===== src/rtl/wb_copy_master.sv =====
// Wishbone classic master that copies a block of 32-bit words, one read then one write per word.
// Start/busy/done/error control with per-access timeout and abort on slave error.
module wb_copy_master #(
    parameter int unsigned TIMEOUT = 255
) (
    input  logic        clk_i,
    input  logic        rst_ni,
    input  logic        start_i,
    input  logic [29:0] src_i,
    input  logic [29:0] dst_i,
    input  logic [15:0] len_i,
    output logic        busy_o,
    output logic        done_o,
    output logic        err_o,
    output logic        cyc_o,
    output logic        stb_o,
    output logic        we_o,
    output logic [29:0] adr_o,
    output logic [3:0]  sel_o,
    output logic [31:0] dat_o,
    input  logic [31:0] dat_i,
    input  logic        ack_i,
    input  logic        err_i
);

    typedef enum logic [1:0] {
        S_IDLE,
        S_RD,
        S_WR,
        S_DONE
    } state_e;

    localparam logic [15:0] TIMEOUT_W = 16'(TIMEOUT);

    state_e      state_q, state_d;
    logic [29:0] src_q, src_d;
    logic [29:0] dst_q, dst_d;
    logic [15:0] rem_q, rem_d;
    logic [15:0] wait_q, wait_d;
    logic [31:0] data_q, data_d;
    logic        err_q, err_d;

    always_ff @(posedge clk_i or negedge rst_ni) begin
        if (!rst_ni) begin
            state_q <= S_IDLE;
            src_q   <= '0;
            dst_q   <= '0;
            rem_q   <= '0;
            wait_q  <= '0;
            data_q  <= '0;
            err_q   <= 1'b0;
        end else begin
            state_q <= state_d;
            src_q   <= src_d;
            dst_q   <= dst_d;
            rem_q   <= rem_d;
            wait_q  <= wait_d;
            data_q  <= data_d;
            err_q   <= err_d;
        end
    end

    // err_i beats ack_i; ack_i beats an expiring timeout on the same edge.
    always_comb begin
        state_d = state_q;
        src_d   = src_q;
        dst_d   = dst_q;
        rem_d   = rem_q;
        wait_d  = wait_q;
        data_d  = data_q;
        err_d   = err_q;
        case (state_q)
            S_IDLE: begin
                if (start_i) begin
                    src_d   = src_i;
                    dst_d   = dst_i;
                    rem_d   = len_i;
                    wait_d  = '0;
                    err_d   = 1'b0;
                    state_d = (len_i == 16'd0) ? S_DONE : S_RD;
                end
            end
            S_RD: begin
                if (err_i) begin
                    err_d   = 1'b1;
                    state_d = S_DONE;
                end else if (ack_i) begin
                    data_d  = dat_i;
                    wait_d  = '0;
                    state_d = S_WR;
                end else if (wait_q == TIMEOUT_W) begin
                    err_d   = 1'b1;
                    state_d = S_DONE;
                end else begin
                    wait_d = wait_q + 16'd1;
                end
            end
            S_WR: begin
                if (err_i) begin
                    err_d   = 1'b1;
                    state_d = S_DONE;
                end else if (ack_i) begin
                    src_d   = src_q + 30'd1;
                    dst_d   = dst_q + 30'd1;
                    rem_d   = rem_q - 16'd1;
                    wait_d  = '0;
                    state_d = (rem_q == 16'd1) ? S_DONE : S_RD;
                end else if (wait_q == TIMEOUT_W) begin
                    err_d   = 1'b1;
                    state_d = S_DONE;
                end else begin
                    wait_d = wait_q + 16'd1;
                end
            end
            S_DONE: begin
                state_d = S_IDLE;
            end
            default: begin
                state_d = S_IDLE;
            end
        endcase
    end

    // Bus controls decode from state alone so reset clears them without a clock edge.
    assign busy_o = (state_q == S_RD) || (state_q == S_WR);
    assign cyc_o  = busy_o;
    assign stb_o  = busy_o;
    assign we_o   = (state_q == S_WR);
    assign done_o = (state_q == S_DONE);
    assign err_o  = err_q;
    assign adr_o  = (state_q == S_WR) ? dst_q : src_q;
    assign sel_o  = 4'hF;
    assign dat_o  = data_q;

endmodule


===== config.mk =====
export PLATFORM = ihp-sg13g2
export DESIGN_NAME = wb_copy_master
export DESIGN_NICKNAME = d
export VERILOG_FILES = /design/src/rtl/wb_copy_master.sv
export SDC_FILE = /design/constraint.sdc
export NUM_CORES = 1
export LEC_CHECK = 0
export BUFFER_PORTS_ARGS = -buffer_cell sg13g2_buf_2
export CAP_MARGIN = 10
export CORE_ASPECT_RATIO = 1.75
export CORE_UTILIZATION = 55
export CTS_CLUSTER_DIAMETER = 200
export DETAILED_ROUTE_END_ITERATION = 8
export HOLD_SLACK_MARGIN = 0.02
export PLACE_DENSITY = 0.81
export SYNTH_ARGS = -nofsm -noshare
export SYNTH_HDL_FRONTEND = slang
export SYNTH_SLANG_ARGS = --single-unit

===== constraint.sdc =====
create_clock -name clk_i -period 1.5 [get_ports clk_i]
set_input_delay 0.075 -clock clk_i [delete_from_list [all_inputs] [get_ports clk_i]]
set_output_delay 0.075 -clock clk_i [all_outputs]
set_load 0.005 [all_outputs]

### Yosys cells after proc, flatten, opt, wreduce, memory -nomap -nowiden

Cells that the tools add are included.

* register bits after elaboration: 127
* input bits: 113
* output and inout port bits: 72
* word-level logic and storage cells: 66

* add/sub/neg operators: 4
* eq/ne operators: 12
* mux-type cells: 32
* bitwise logic cells: 1
* reductions and logical operators: 10

Operators with widths (count)
* 30-bit two-way mux: 7
* 30-bit case mux with 2 select lines: 2
* 16-bit two-way mux: 7
* 16-bit case mux with 2 select lines: 2
* 30-bit by 1-bit adder with 30-bit output (second input constant): 2
* 16-bit by 1-bit adder with 16-bit output (second input constant): 1
* 16-bit by 1-bit equality test with 1-bit output (second input constant): 1
* 16-bit by 8-bit equality test with 1-bit output (second input constant): 1
* 16-bit zero test: 1
* 2-bit two-way mux: 8
* 16-bit by 1-bit subtractor with 16-bit output (second input constant): 1
* 4-bit AND reduction: 3
* 2-bit case mux with 4 select lines: 1
* 2-bit inequality test (second input constant): 3
* 2-bit equality test (second input constant): 2
* 1-bit two-way mux: 4
* 2-bit nonzero test: 2
* 3-bit by 1-bit inequality test with 1-bit output (second input constant): 1
* 3-bit by 2-bit inequality test with 1-bit output (second input constant): 1
* 3-bit inequality test (second input constant): 1
* 3-bit AND reduction: 1
* 2-bit by 1-bit equality test with 1-bit output (second input constant): 1
* 2-bit zero test: 1
* 2-bit by 1-bit inequality test with 1-bit output (second input constant): 1
* 4 further kinds: 4

### Depth between registers and ports, before layout

Gate-level depths: netlist of run 1.

* depth after elaboration: 5
* gate-level depth with buffers: 9
* depth with buffers taken out: 6

### Worst setup path before layout of run 1

Ideal clock, no wire load.

* path kind: register -> register
* from: register dst_q[7]
* to: register dst_q[29]
* library setup time: 0.138 ns
* arrival: 1.132 ns
* required time: 1.362 ns
* slack: 0.229 ns
* cell stages (with the launch flop): 9
* path buffers: 3
* clock period less this slack: 1.271 ns
* cells stage by stage: dfrbpq_1 > buf_8 > and4_1 > and4_1 > buf_4 > and3_1 > buf_8 > nand4_1 > a221oi_1

* word-level cells in the longest chain between the ends: 4

Ends and longest elaborated chain
* start: declaration: RTL line 37 `logic [29:0] dst_q, dst_d;`
* start signal: assignment: RTL line 55 `dst_q <= dst_d;`
* 30-bit by 1-bit adder with 30-bit output: RTL line 104 `dst_d = dst_q + 30'd1;`
* 30-bit two-way mux: RTL line 102 `end else if (ack_i) begin`
* 30-bit two-way mux: RTL line 99 `if (err_i) begin`
* 30-bit case mux with 2 select lines: RTL line 72 `case (state_q)`

Every way passes these cells. The select of a mux whose other input is x is not followed.
A chain may end at the register's enable or synchronous reset.

### Worst setup path in the final report of run 1

* from: register state_q[0]
* to: register wait_q[2]

* word-level cells in the longest chain between the ends: 4
* elaborated cells on any way between the ends: 10
* classes of those cells: eq/ne (5); mux (1); reduce/logical (4)

Ends and longest elaborated chain
* start: declaration: RTL line 35 `state_e state_q, state_d;`
* start signal: assignment: RTL line 53 `state_q <= state_d;`
* 2-bit equality test / 2-bit by 1-bit equality test with 1-bit output (equally long branches): RTL line 72
* 2-bit OR reduction (no source line)
* 3-bit inequality test (no source line), or another cell as far along
* 4-bit AND reduction (no source line)
* end signal: assignment: RTL line 57 `wait_q <= wait_d;`
* end: declaration: RTL line 39 `logic [15:0] wait_q, wait_d;`

Parallel ways exist; a longest one is shown, timed or not.

==> results of run 1 <==
cell usage after synthesis (22+ instances only):
cell	n
nand4_1	45
and2_1	30
dfrbpq_1	127
mux2_1	45
nand2b_1	25
o21ai_1	134
buf_2	54
nand2_1	54
nand3_1	49
a22oi_1	48
nor3_1	25
nor4_1	22
a21oi_1	60
buf_1	45
inv_1	52
nor2_1	47
cell type report:
cell class | count | area [um^2]
tie | 4 | 29.0
fill | 1042 | 5990
inverter | 52 | 285
sequential | 127 | 6230
multi-input combinational | 668 | 6880
clock inverter | 1 | 5.44
clock buffer | 49 | 1500
timing repair buffer | 456 | 4890
stage by stage:
| stage | instances | setup slack, ns | TNS, ns | utilization (%) |
|---|---|---|---|---|
| after floorplan | 959 | 0.229 | 0 | - |
| after global placement | 1180 | 0.0524 | 0 | 62.8 |
| after detailed placement | 1182 | 0.00996 | 0 | 62.9 |
| after CTS | 1349 | -0.0276 | -0.0571 | 76.0 |
| after global routing | 1357 | -0.0356 | -0.304 | 76.8 |
| final | 1357 | 0.0630 | 0 | 76.8 |
routing by layer:
metal	vias to the layer above	track usage [%]
Metal1	4341	-
Metal2	4401	37.9
Metal3	546	18.4
Metal4	2	0.821
Metal5	-	0
worst max-delay path, stage by stage (launching register included):
cell      delay, ns
dfrbpq_2       0.19
nand2b_2       0.14
buf_1          0.10
buf_1          0.09
buf_1          0.07
buf_1          0.06
buf_1          0.08
nor2_1         0.08
o21ai_1        0.11
buf_2          0.11
buf_1          0.07
a21o_1         0.10
a21o_1         0.11
where the power goes:
group | internal (mW) | switching [mW] | total (mW)
Clock | 3.16 | 1.36 | 4.51
Combinational | 2.60 | 3.11 | 5.71
Sequential | 6.65 | 0.942 | 7.59
layout by cell type, fill, tap and decap left out, types with 47 or more instances in the layout:
cell type,n
nand2_1,52
nand3_1,49
dlygate4sd3_1,110
nor2_1,47
buf_2,208
buf_1,118
a21oi_1,60
a22oi_1,48
o21ai_1,134
dfrbpq_1,125
inv_1,52
how the worst min path moves through the flow:
stage               from         to  slack (ns)  cells past startpoint
6_report        src_i[8]   src_q[8]        0.07                      4
5_1_grt         src_i[8]   src_q[8]        0.07                      4
4_1_cts        len_i[15]  rem_q[15]        0.03                      4
3_5_place_dp   dst_i[10]  dst_q[10]        0.24                      3
3_3_place_gp   dst_i[10]  dst_q[10]        0.24                      3
2_1_floorplan     rst_ni   dat_o[0]        0.17                      0
cell families (layout without fill, tap and decap cells):
logic type | after synthesis | count (layout)
AND/OR/NAND/NOR | 356 | 356
AO/OA/AOI/OAI | 267 | 267
buffers and inverters | 160 | 558
flip-flops | 127 | 127
multiplexers | 45 | 45
other | 1 | 4
registers in the layout, indices dropped and copies added (netlist names):
register / flops
dat_o: 32
dst_q: 30
err_o: 1
rem_q: 16
src_q: 30
state_q: 2
wait_q: 16
what timing repair did:
item                                    in CTS  in global routing
setup buffers                                7                 10
hold buffers                               110                  0
endpoints found under the hold margin      113                  0
pin swaps                                    0                  4
endpoints found under the setup margin      19                 49
gates cloned                                 0                  0
gates resized for setup                     12                 29
==> results.txt, run 1 <==
The run finished, with violations left. The checks that failed: fanout limit. The insertion delay of the later-clocked pin in the worst-skew pair came out at around 0.37 ns.

The number of failing hold endpoints at the final stage is 0. The post-detailed-route via-to-cell ratio is about 6.8. The count of final max-slew check failures came out at 0.

The detailed-routing wirelength on Metal2 is 21800 um. The count of warnings emitted by yosys is 1. The die footprint is 39100 um^2. The total wirelength of the detailed-routed design is between 40000 and 50000 um.

TritonCTS built the clock tree. The number of violations reported at the end of detailed-routing iteration 0 is ~820. The routed wire length on Metal3 is 16300 um.

Compared with the post-synthesis result, the final layout area differs by 37.9%. By area the synthesized netlist is led by dfrbpq_1 43%, o21ai_1 8.5%, mux2_1 5.7%. The xor and xnor fraction of the mapped netlist area is 0%. The total half-perimeter wirelength after legalization and detailed placement is ~28000 um.

The area of the mapped netlist came out at between 10000 and 15000 um^2. Buffers inserted during clock tree synthesis total 49. The largest fanout on the critical path came out at 4. For the pin with the worst max-slew slack, the measured transition is 0.407 ns. After floorplanning, the core was divided into 56 placement rows. The routed wirelength normalized by instance count is about 31 um. Summing the sequential cell areas from Yosys gives between 40% and 50% of the chip area.

The critical path is of the register to register type. The launching point of the worst reg2reg path is state_q[0]. The number of ports placed on the die boundary came out at around 190. Counting along the longest clock path gives a buffer depth of 3. The leakage power of the design is between 500 and 600 nW.

The flop-to-flop setup slack came out at 0.06 ns. The worst vdd rail ir drop came out at about 17000 uV. The total placed instance area came out at roughly 16000 um^2. The fmax is roughly 0.7 GHz. The setup-violating endpoint count in the final report is 0. Data arrives at the worst endpoint at 1.68 ns. The reg-to-reg endpoint is wait_q[2]. The count of different cell masters after synthesis is 34. After synthesis, the largest family of logic cells by area is simple AND/OR/NAND/NOR gates. Routability-driven placement finished with a final weighted congestion of ~0.55. The floorplan die height is around 250 um.

Cells with a size suffix above 1 make up ~22% of the layout. In the synthesized netlist the dominant register cell turns out to be dfrbpq_1. The tool flagged a number of max-cap violations equal to 0. The final worst clock skew is approximately 0.0062 ns. The max-fanout violation count came to 1. Measured against its own limit, the worst slew margin works out to around 84%. The critical path ends at wait_q[2]. The count of state elements after synthesis is between 100 and 150. The number of search-and-repair iterations in the first detailed-routing pass came out at 5. The number of global-route vias before repair is just under 9000. The worst slack on hold paths is about 0.067 ns. The core region is ~26000 um^2. The initial utilization of the core area, before any placement, comes to 55.7%. The areal power density over the cells is 899 nW/um^2.

The die width is 157 um. For this design, the sink count on the clock tree is roughly 130. The highest signal layer in the routed design is Metal5. The remaining routing DRC violations came out at 0.

The count of buffers added on input and output ports is 180. Dividing the final minimum period by the clock period gives 95.8%. The path depth of the worst reg2reg path is 12.

After clock tree synthesis, the clock-pin slew on the worst setup and hold paths is around 0.020 ns. The overall power came out at between 15 and 20 mW. For this run the aggregate overflow at the end of global routing stands at 0.

The H-tree depth came out at 5. The largest area contributor in the netlist is dfrbpq_1. The time the final worst path needs with I/O delays and setup is 1.44 ns.

The initial antenna violation count is 0. The final antenna diode count is 0. Summing the areas of all compound-gate instances in the mapped netlist gives roughly 18% of the synthesized area. The portion of synthesized area spent on multiplexers is roughly 5.7%. The detailed-routed wire length on Metal4 came out at about 3300 um. The largest net degree at the start of global routing is 17. The total routing usage reported by global routing came out at between 10% and 20%.

The clock root buffer is buf_8. The via total after detailed routing came out at just over 9000. The area of all placed cells without fillers came out at 19800 um^2. The worst min-delay path category is input port to register. The final-stage net count is between 1000 and 1500.

The number of well taps came out at 0. The synthesized area per cell is ~15 um^2. The critical path starts at state_q[0]. STA puts the critical path data required time at between 1.5 and 2 ns.

The category of the worst setup path launch point is a register. The first global-routing pass estimated between 60000 and 70000 um of wire. The share of the synthesized area in the top cell type came out at ~43%. The worst setup path is captured at a register.

The post-synthesis cell count came out at about 960. In this run the remaining antenna-violating nets after routing total 0. Setup repair after global routing could not meet its margin everywhere.

The post-synthesis share of cell area spent on and, or, nand and nor gates came out at a little under a quarter.
Power figures use the tool's default switching activity.
==> run 2: changes to the inputs <==
- CORE_UTILIZATION: 55 -> 35
- PLACE_DENSITY: 0.81 -> 0.55
==> run 2 against run 1 <==
Net effect:
- the run still ends with fanout limit unresolved
- die area rose by 46%
- routed wire length fell by 4.6%
- global-route usage fell by 4.7 points
- sequential share of layout area rose by 0.13 points
- hold slack got worse by 0.022 ns
- first-iteration DRC count fell by 49%
- via count fell by 6.5%
- clock power barely moved
- critical path depth fell by 7
- combinational power fell by 2%
- clock skew rose by 0.0018 ns
==> results.txt, run 2 (synthesis gave the netlist of run 1 again) <==
The routing usage on Metal2 is 24.9% (-13 points). The total half-perimeter wirelength after legalization and detailed placement is 30000 um (+7.1%). The core outline area came to 40400 um^2 (+56%).

The worst min-delay path category is input port to register. The library cell used most frequently in the layout, excluding fill and tap cells, is buf_2. The number of global-route vias before repair is 8544 (-1.9%). The final standard cell utilization of the core is 48.9% (-28 points). The count of final max-slew check failures came to 0 (unchanged). The quantity of I/O buffers inserted on ports came out at 180 (unchanged). CTS placed an instance of buf_8 at the clock tree root. The total negative slack for setup checks is 0 ns (unchanged). The worst slack on hold paths came to 0.0442 ns (-0.0225 ns). The die footprint is 57000 um^2 (+46%). The flop-to-flop setup slack came out at 0.07 ns (about the same). The area of all placed cells without fillers was 19700 um^2 (-0.41%). The starting density of the core is 35.6% (-20 points). The arrival time at the worst endpoint came out at 1.65 ns (-0.03 ns). The category of the worst setup path launch point is a register. The final antenna diode count is 0 (unchanged). The number of buffers on the longest clock path is 3 (unchanged). The flip-flop count of the largest register, all copies and words added came out at 32 (unchanged).

The total placed instance area came out at 16300 um^2 (+0.59%). By startpoint and endpoint, the worst setup path is classified as register to register. The relative area change from synthesis to final layout came out at 37.3%. The largest fanout on the critical path came out at 5 (+1). The number of filler cells placed in the layout is 2351 (+130%). The worst slew margin relative to its limit came out at 87.5% (+3.7 points). Setup repair after global routing could not meet its margin everywhere. The endpoint required time on the critical path is 1.73 ns (-0.02 ns). The leakage power of the design is 1440 nW (+160%). The routed wirelength normalized by instance count is 29.2 um (-4.3%).

The number of search-and-repair iterations in the first detailed-routing pass is 4 (-1). The global-route wire length before repair was 59400 um (-4.0%). The most critical setup path has its startpoint at src_q[8]. The largest net degree at the start of global routing came to 17 (unchanged). The H-tree depth is 5 (unchanged). The number of placement rows is 70 (+25%). The path depth of the worst reg2reg path is 5 (-7).

TritonCTS built the clock tree. The part of the cycle the worst path needs was 95.0% (-0.78 points). The final worst clock skew came out at 0.00794 ns (+0.00176 ns). The final instance count without filler cells is 1353 (-0.29%). The initial antenna violation count came out at 0 (unchanged). The fmax came to 0.702 GHz (+0.82%). The setup-violating endpoint count in the final report is 0 (unchanged). The remaining routing DRC violations is 0 (unchanged). The transition time at the pin with the least slew margin came out at 0.313 ns (-0.0938 ns). The CTS clock-pin slew for the worst setup and hold paths came out at 0.03 ns (about the same). STA classifies the critical path endpoint as a register. The number of ports placed on the die boundary is 185 (unchanged). The overall power came out at 17.5 mW (-1.5%). The global-route Metal3 utilization is 12.7% (-5.6 points). The number of well taps is 0 (unchanged). In this run the critical register-to-register path is launched from src_q[8]. The global placement routability congestion came to 0.560 (+2.0%). The total wirelength of the detailed-routed design is 39500 um (-4.6%).

The number of placed cells counting well taps was 1189 (+0.59%). The floorplan die height came to 303 um (+22%). The number of violations reported at the end of detailed-routing iteration 0 came out at 419 (-49%). The die width is 188 um (+20%). The post-detailed-route via-to-cell ratio is 6.42 (-6.3%). The final antenna-violating net count was 0 (unchanged). The global-route layer with the greatest usage is Metal2. The max capacitance violation total came out at 0 (unchanged). In the layout the commonest cells are 202 x buf_2, 134 x o21ai_1, 125 x dfrbpq_1. The total grt overflow is 0 (unchanged). The checks that failed: fanout limit.

The time the final worst path needs with I/O delays and setup is 1.43 ns (-0.0117 ns). The worst vdd rail ir drop came to 10800 uV (-35%). The number of buffers created by CTS is 49 (unchanged). The Metal4 demand-to-capacity share in global routing is 0% (-0.82 points). The number of failing hold endpoints at the final stage is 0 (unchanged). The total routing usage reported by global routing was 9.07% (-4.7 points).

The slack of the critical path was 0.0747 ns (+0.0117 ns). The flow ran to the end, but the final reports show violations. The final-stage net count came to 1467 (-0.27%).

The worst register-to-register path ends at src_q[26]. The areal power density over the cells is 889 nW/um^2 (-1.1%). The max-fanout violation count came out at 1 (unchanged). The post-place setup slack came out at 0.0786 ns (+0.0687 ns). The sink count of the clock tree came out at 127 (unchanged). The via total after detailed routing is 8683 (-6.5%). The layout cell share with drive strength beyond 1 came to 21.3% (-0.60 points). The insertion delay of the later-clocked pin in the worst-skew pair is 0.37 ns (about the same).

The end point of the critical path is src_q[26].
==> run 2: routing by layer <==
metal	share of wire [%]	routed length [um]
Metal4	4.1	1620
Metal5	0	0
Metal2	55	21700
Metal3	41	16200
==> run 2: critical path, cell delays in order, from the launching register on <==
cell and delay (ns):
dfrbpq_1 0.22, and3_1 0.21, nand4_1 0.31, nor4_1 0.24, mux2_1 0.20, a221oi_1 0.11
==> run 2: worst min-delay path by stage <==
| stage | from | to | slack (ns) | cells past startpoint |
|---|---|---|---|---|
| 2_1_floorplan | rst_ni | dat_o[0] | 0.17 | 0 |
| 3_5_place_dp | dst_i[10] | dst_q[10] | 0.25 | 3 |
| 3_3_place_gp | dst_i[10] | dst_q[10] | 0.24 | 3 |
| 5_1_grt | dst_i[27] | dst_q[27] | 0.02 | 4 |
| 6_report | ack_i | wait_q[2] | 0.04 | 5 |
| 4_1_cts | src_i[20] | src_q[20] | 0.02 | 4 |
==> run 2: layout make-up <==
class                   instances  area, um^2  share of cell area [%]
multi-input cells             668        6870                    34.8
flip-flops and latches        127        6230                    31.5
repair buffers                452        4820                    24.4
clock buffers                  49        1500                    7.62
inverters                      52         285                    1.44
tie cells                       4        29.0                   0.147
clock inverters                 1        5.44                  0.0276
==> run 2: power by group <==
| group | total [mW] | internal (mW) | switching, mW |
|---|---|---|---|
| clock | 4.48 | 3.16 | 1.32 |
| sequential | 7.49 | 6.65 | 0.844 |
| combinational | 5.58 | 2.56 | 3.02 |
==> run 2: repair_timing <==
item / 4_1_cts / 5_1_grt
setup endpoints to repair: 25 / 46
hold endpoints to repair: 108 / 1
pin swaps: 1 / 3
hold buffers: 106 / 1
setup buffers: 6 / 1
gates resized for setup: 9 / 22
==> run 3: changes to the inputs <==
- clock period: 1.5 -> 1.6 ns (I/O delays scaled with it)
==> run 3 against run 2 <==
Net effect:
- the run still ends with fanout limit unresolved
- clock power shrank 6.2%
- die area unchanged
- combinational power fell by 12%
- clock skew decreased by 0.00090 ns
- sequential power shrank 5.2%
- critical path depth increased by 2
- register-to-register slack better by 0.05 ns
- hold slack gained 0.0068 ns
- sequential cell count unchanged
- critical endpoint is now adr_o[28]
- largest cell class unchanged
- largest power group unchanged
==> results.txt, run 3 (synthesis gave the netlist of run 1 again) <==
The run finished, with violations left. The final reports fail on fanout limit. The total area of multi-input combinational cells is 6860 um^2 (-0.21%).

The setup-violating endpoint count in the final report is 0 (unchanged). The starting density of the core came to 35.6% (unchanged). The clock root buffer is buf_8. The global-route wire length before repair is 60000 um (+0.96%).

STA classifies the critical path startpoint as a register. The largest net degree at the start of global routing is 17 (unchanged). The detailed-routing wirelength on Metal2 came out at 22100 um (+2.0%). The number of well taps came to 0 (unchanged).

The remaining routing DRC violations is 0 (unchanged). The detailed-routed wire length on Metal4 came out at 1420 um (-12%). Relative to the synthesized area, the layout overhead comes to 35.2%. The area of all placed cells without fillers is 19400 um^2 (-1.5%). The final worst clock skew is 0.00704 ns (-0.000903 ns). The die width came to 188 um (unchanged). The routed wire length on Metal3 was 16000 um (-1.4%).

The total grt overflow came out at 0 (unchanged). The number of buffers on the longest clock path was 3 (unchanged). The max capacitance violation total was 0 (unchanged). The total half-perimeter wirelength after legalization and detailed placement is 29900 um (-0.56%). The post-detailed-route via-to-cell ratio is 6.40 (-0.28%). The total wirelength of the detailed-routed design was 39500 um (about the same). The quantity of I/O buffers inserted on ports is 180 (unchanged). The floorplan die height is 303 um (unchanged). The final standard cell utilization of the core came out at 48.1% (-0.73 points). The global placement routability congestion is 0.554 (-1.0%).

The number of global-route vias before repair is 8475 (-0.81%). The arrival time at the worst endpoint is 1.39 ns (-0.26 ns). Leaving out fill and tap cells, the most frequent cells in the layout are 201 x buf_2, 134 x o21ai_1, 126 x dfrbpq_1. The largest fanout on the critical path is 8 (+3). The routed wirelength normalized by instance count came out at 29.7 um (+1.9%). The H-tree depth came out at 5 (unchanged). The final antenna diode count is 0 (unchanged). The CTS clock-pin slew for the worst setup and hold paths is 0.02 ns (about the same). The switching portion of total power is 29.5% (-0.059 points). The number of failing hold endpoints at the final stage came out at 0 (unchanged). The part of the cycle the worst path needs is 91.9%. The number of search-and-repair iterations in the first detailed-routing pass came out at 5 (+1). The internal power came out at 11.4 mW (-7.4%). The number of buffers created by CTS came out at 49 (unchanged). The flip-flop count of the largest register, all copies and words added was 32 (unchanged). The initial antenna violation count came out at 0 (unchanged).

The leakage power of the design is 1450 nW (+0.96%). The relative contribution of combinational cells to total power came to 30.4% (-1.4 points). The transition time at the pin with the least slew margin came out at 0.455 ns (+0.142 ns). The kind of capture point of the worst setup path is a primary output. The clock share of power is 25.9% (+0.4 points).

The number of filler cells placed in the layout is 2359 (+0.34%). The total routing usage reported by global routing is 9.15% (+0.083 points). The fmax is 0.680 GHz. The worst slack on hold paths is 0.0510 ns (+0.00683 ns).

The final antenna-violating net count came out at 0 (unchanged). The core outline area came out at 40400 um^2 (unchanged). The final-stage net count came to 1442 (-1.7%). Leaving out fill and tap cells, the most frequent cell in the layout is buf_2.

The die footprint was 57000 um^2 (unchanged). The insertion delay of the later-clocked pin in the worst-skew pair was 0.37 ns (about the same). The layout cell share with drive strength beyond 1 was 20.5% (-0.80 points). The total placed instance area came out at 16100 um^2 (-1.5%). The min-delay analysis places its worst path in the category input port to register.

The via total after detailed routing came out at 8499 (-2.1%). The number of placement rows came to 70 (unchanged). The total negative slack for setup checks came out at 0 ns (unchanged). The count of final max-slew check failures is 0 (unchanged). The areal power density over the cells came to 835 nW/um^2 (-6.1%). The reported net switching power came out at 4.79 mW (-7.7%). The sequential power share came out at 43.8% (+1.1 points). The endpoint required time on the critical path came out at 1.52 ns (-0.21 ns). The worst setup path is of the register to primary output kind. The max-fanout violation count is 1 (unchanged). The worst vdd rail ir drop is 13000 uV (+20%). Subtracting the final worst setup slack from the clock period gives about 1.5 ns. The number of ports placed on the die boundary is 185 (unchanged). The worst slew margin relative to its limit is 81.9% (-5.7 points). The number of violations reported at the end of detailed-routing iteration 0 came out at 442 (+5.5%). Setup repair after global routing left no endpoint under its margin. The combined flip-flop and latch cell area is 6220 um^2 (about the same).

TritonCTS built the clock tree. The sink count of the clock tree came out at 127 (unchanged).
## run 3: cell type report
cell class                      instances  share of cell area (%)
Multi-Input combinational cell        668                    35.3
Inverter                               52                    1.46
Clock inverter                          1                  0.0280
Clock buffer                           49                    7.74
Timing Repair Buffer                  427                    23.4
Tie cell                                4                   0.149
Sequential cell                       127                    32.0
## run 3: power groups by stage
stage	Clock [mW]	Combinational, mW	Sequential [mW]
detailed placement	0	4.66	7.10
global placement	0	4.65	7.09
global route	4.42	5.48	7.24
floorplan	0	3.12	6.74
finish	4.20	4.93	7.10
CTS	4.24	4.88	7.08
## run 3: per-stage QoR
step	cells	power [mW]	setup WS (ns)
after CTS	1327	16.2	0.0104
after global routing	1328	17.1	0.000303
final	1328	16.2	0.129
after floorplan	959	9.86	0.329
after detailed placement	1167	11.8	0.144
after global placement	1167	11.7	0.169
## run 3: what timing repair did
action / in CTS / in global routing
setup buffers: 2 / 1
hold buffers: 108 / 0
hold endpoints to repair: 109 / 0
pin swaps: 0 / 2
setup endpoints to repair: 20 / 23
gates resized for setup: 7 / 12
## run 3: critical path, cell delays in order, from the launching register on
cell and delay, ns:
dfrbpq_1 0.18, nand2b_2 0.10, inv_1 0.05, buf_2 0.12, buf_4 0.12, buf_2 0.11
o21ai_1 0.20, buf_2 0.14
## run 3: final timing paths
| kind | cells after the start | endpoint | from | slack, ns |
|---|---|---|---|---|
| max in group asynchronous | 3 | rem_q[0] | rst_ni | 1.03 |
| worst max register to register | 5 | dst_q[29] | dst_q[0] | 0.13 |
| worst min register to register | 2 | rem_q[12] | rem_q[12] | 0.29 |
| min in group asynchronous | 2 | dat_o[24] | rst_ni | 0.10 |
| worst max-delay path | 7 | adr_o[28] | state_q[0] | 0.13 |
| worst min-delay path | 4 | dst_q[28] | dst_i[28] | 0.05 |
## run 3: metal layers
layer	track usage, %	vias to the layer above	part of all wire, %
Metal5	0	-	0
Metal4	0.240	0	3.6
Metal3	12.6	218	41
Metal1	-	4283	-
Metal2	25.2	3998	56
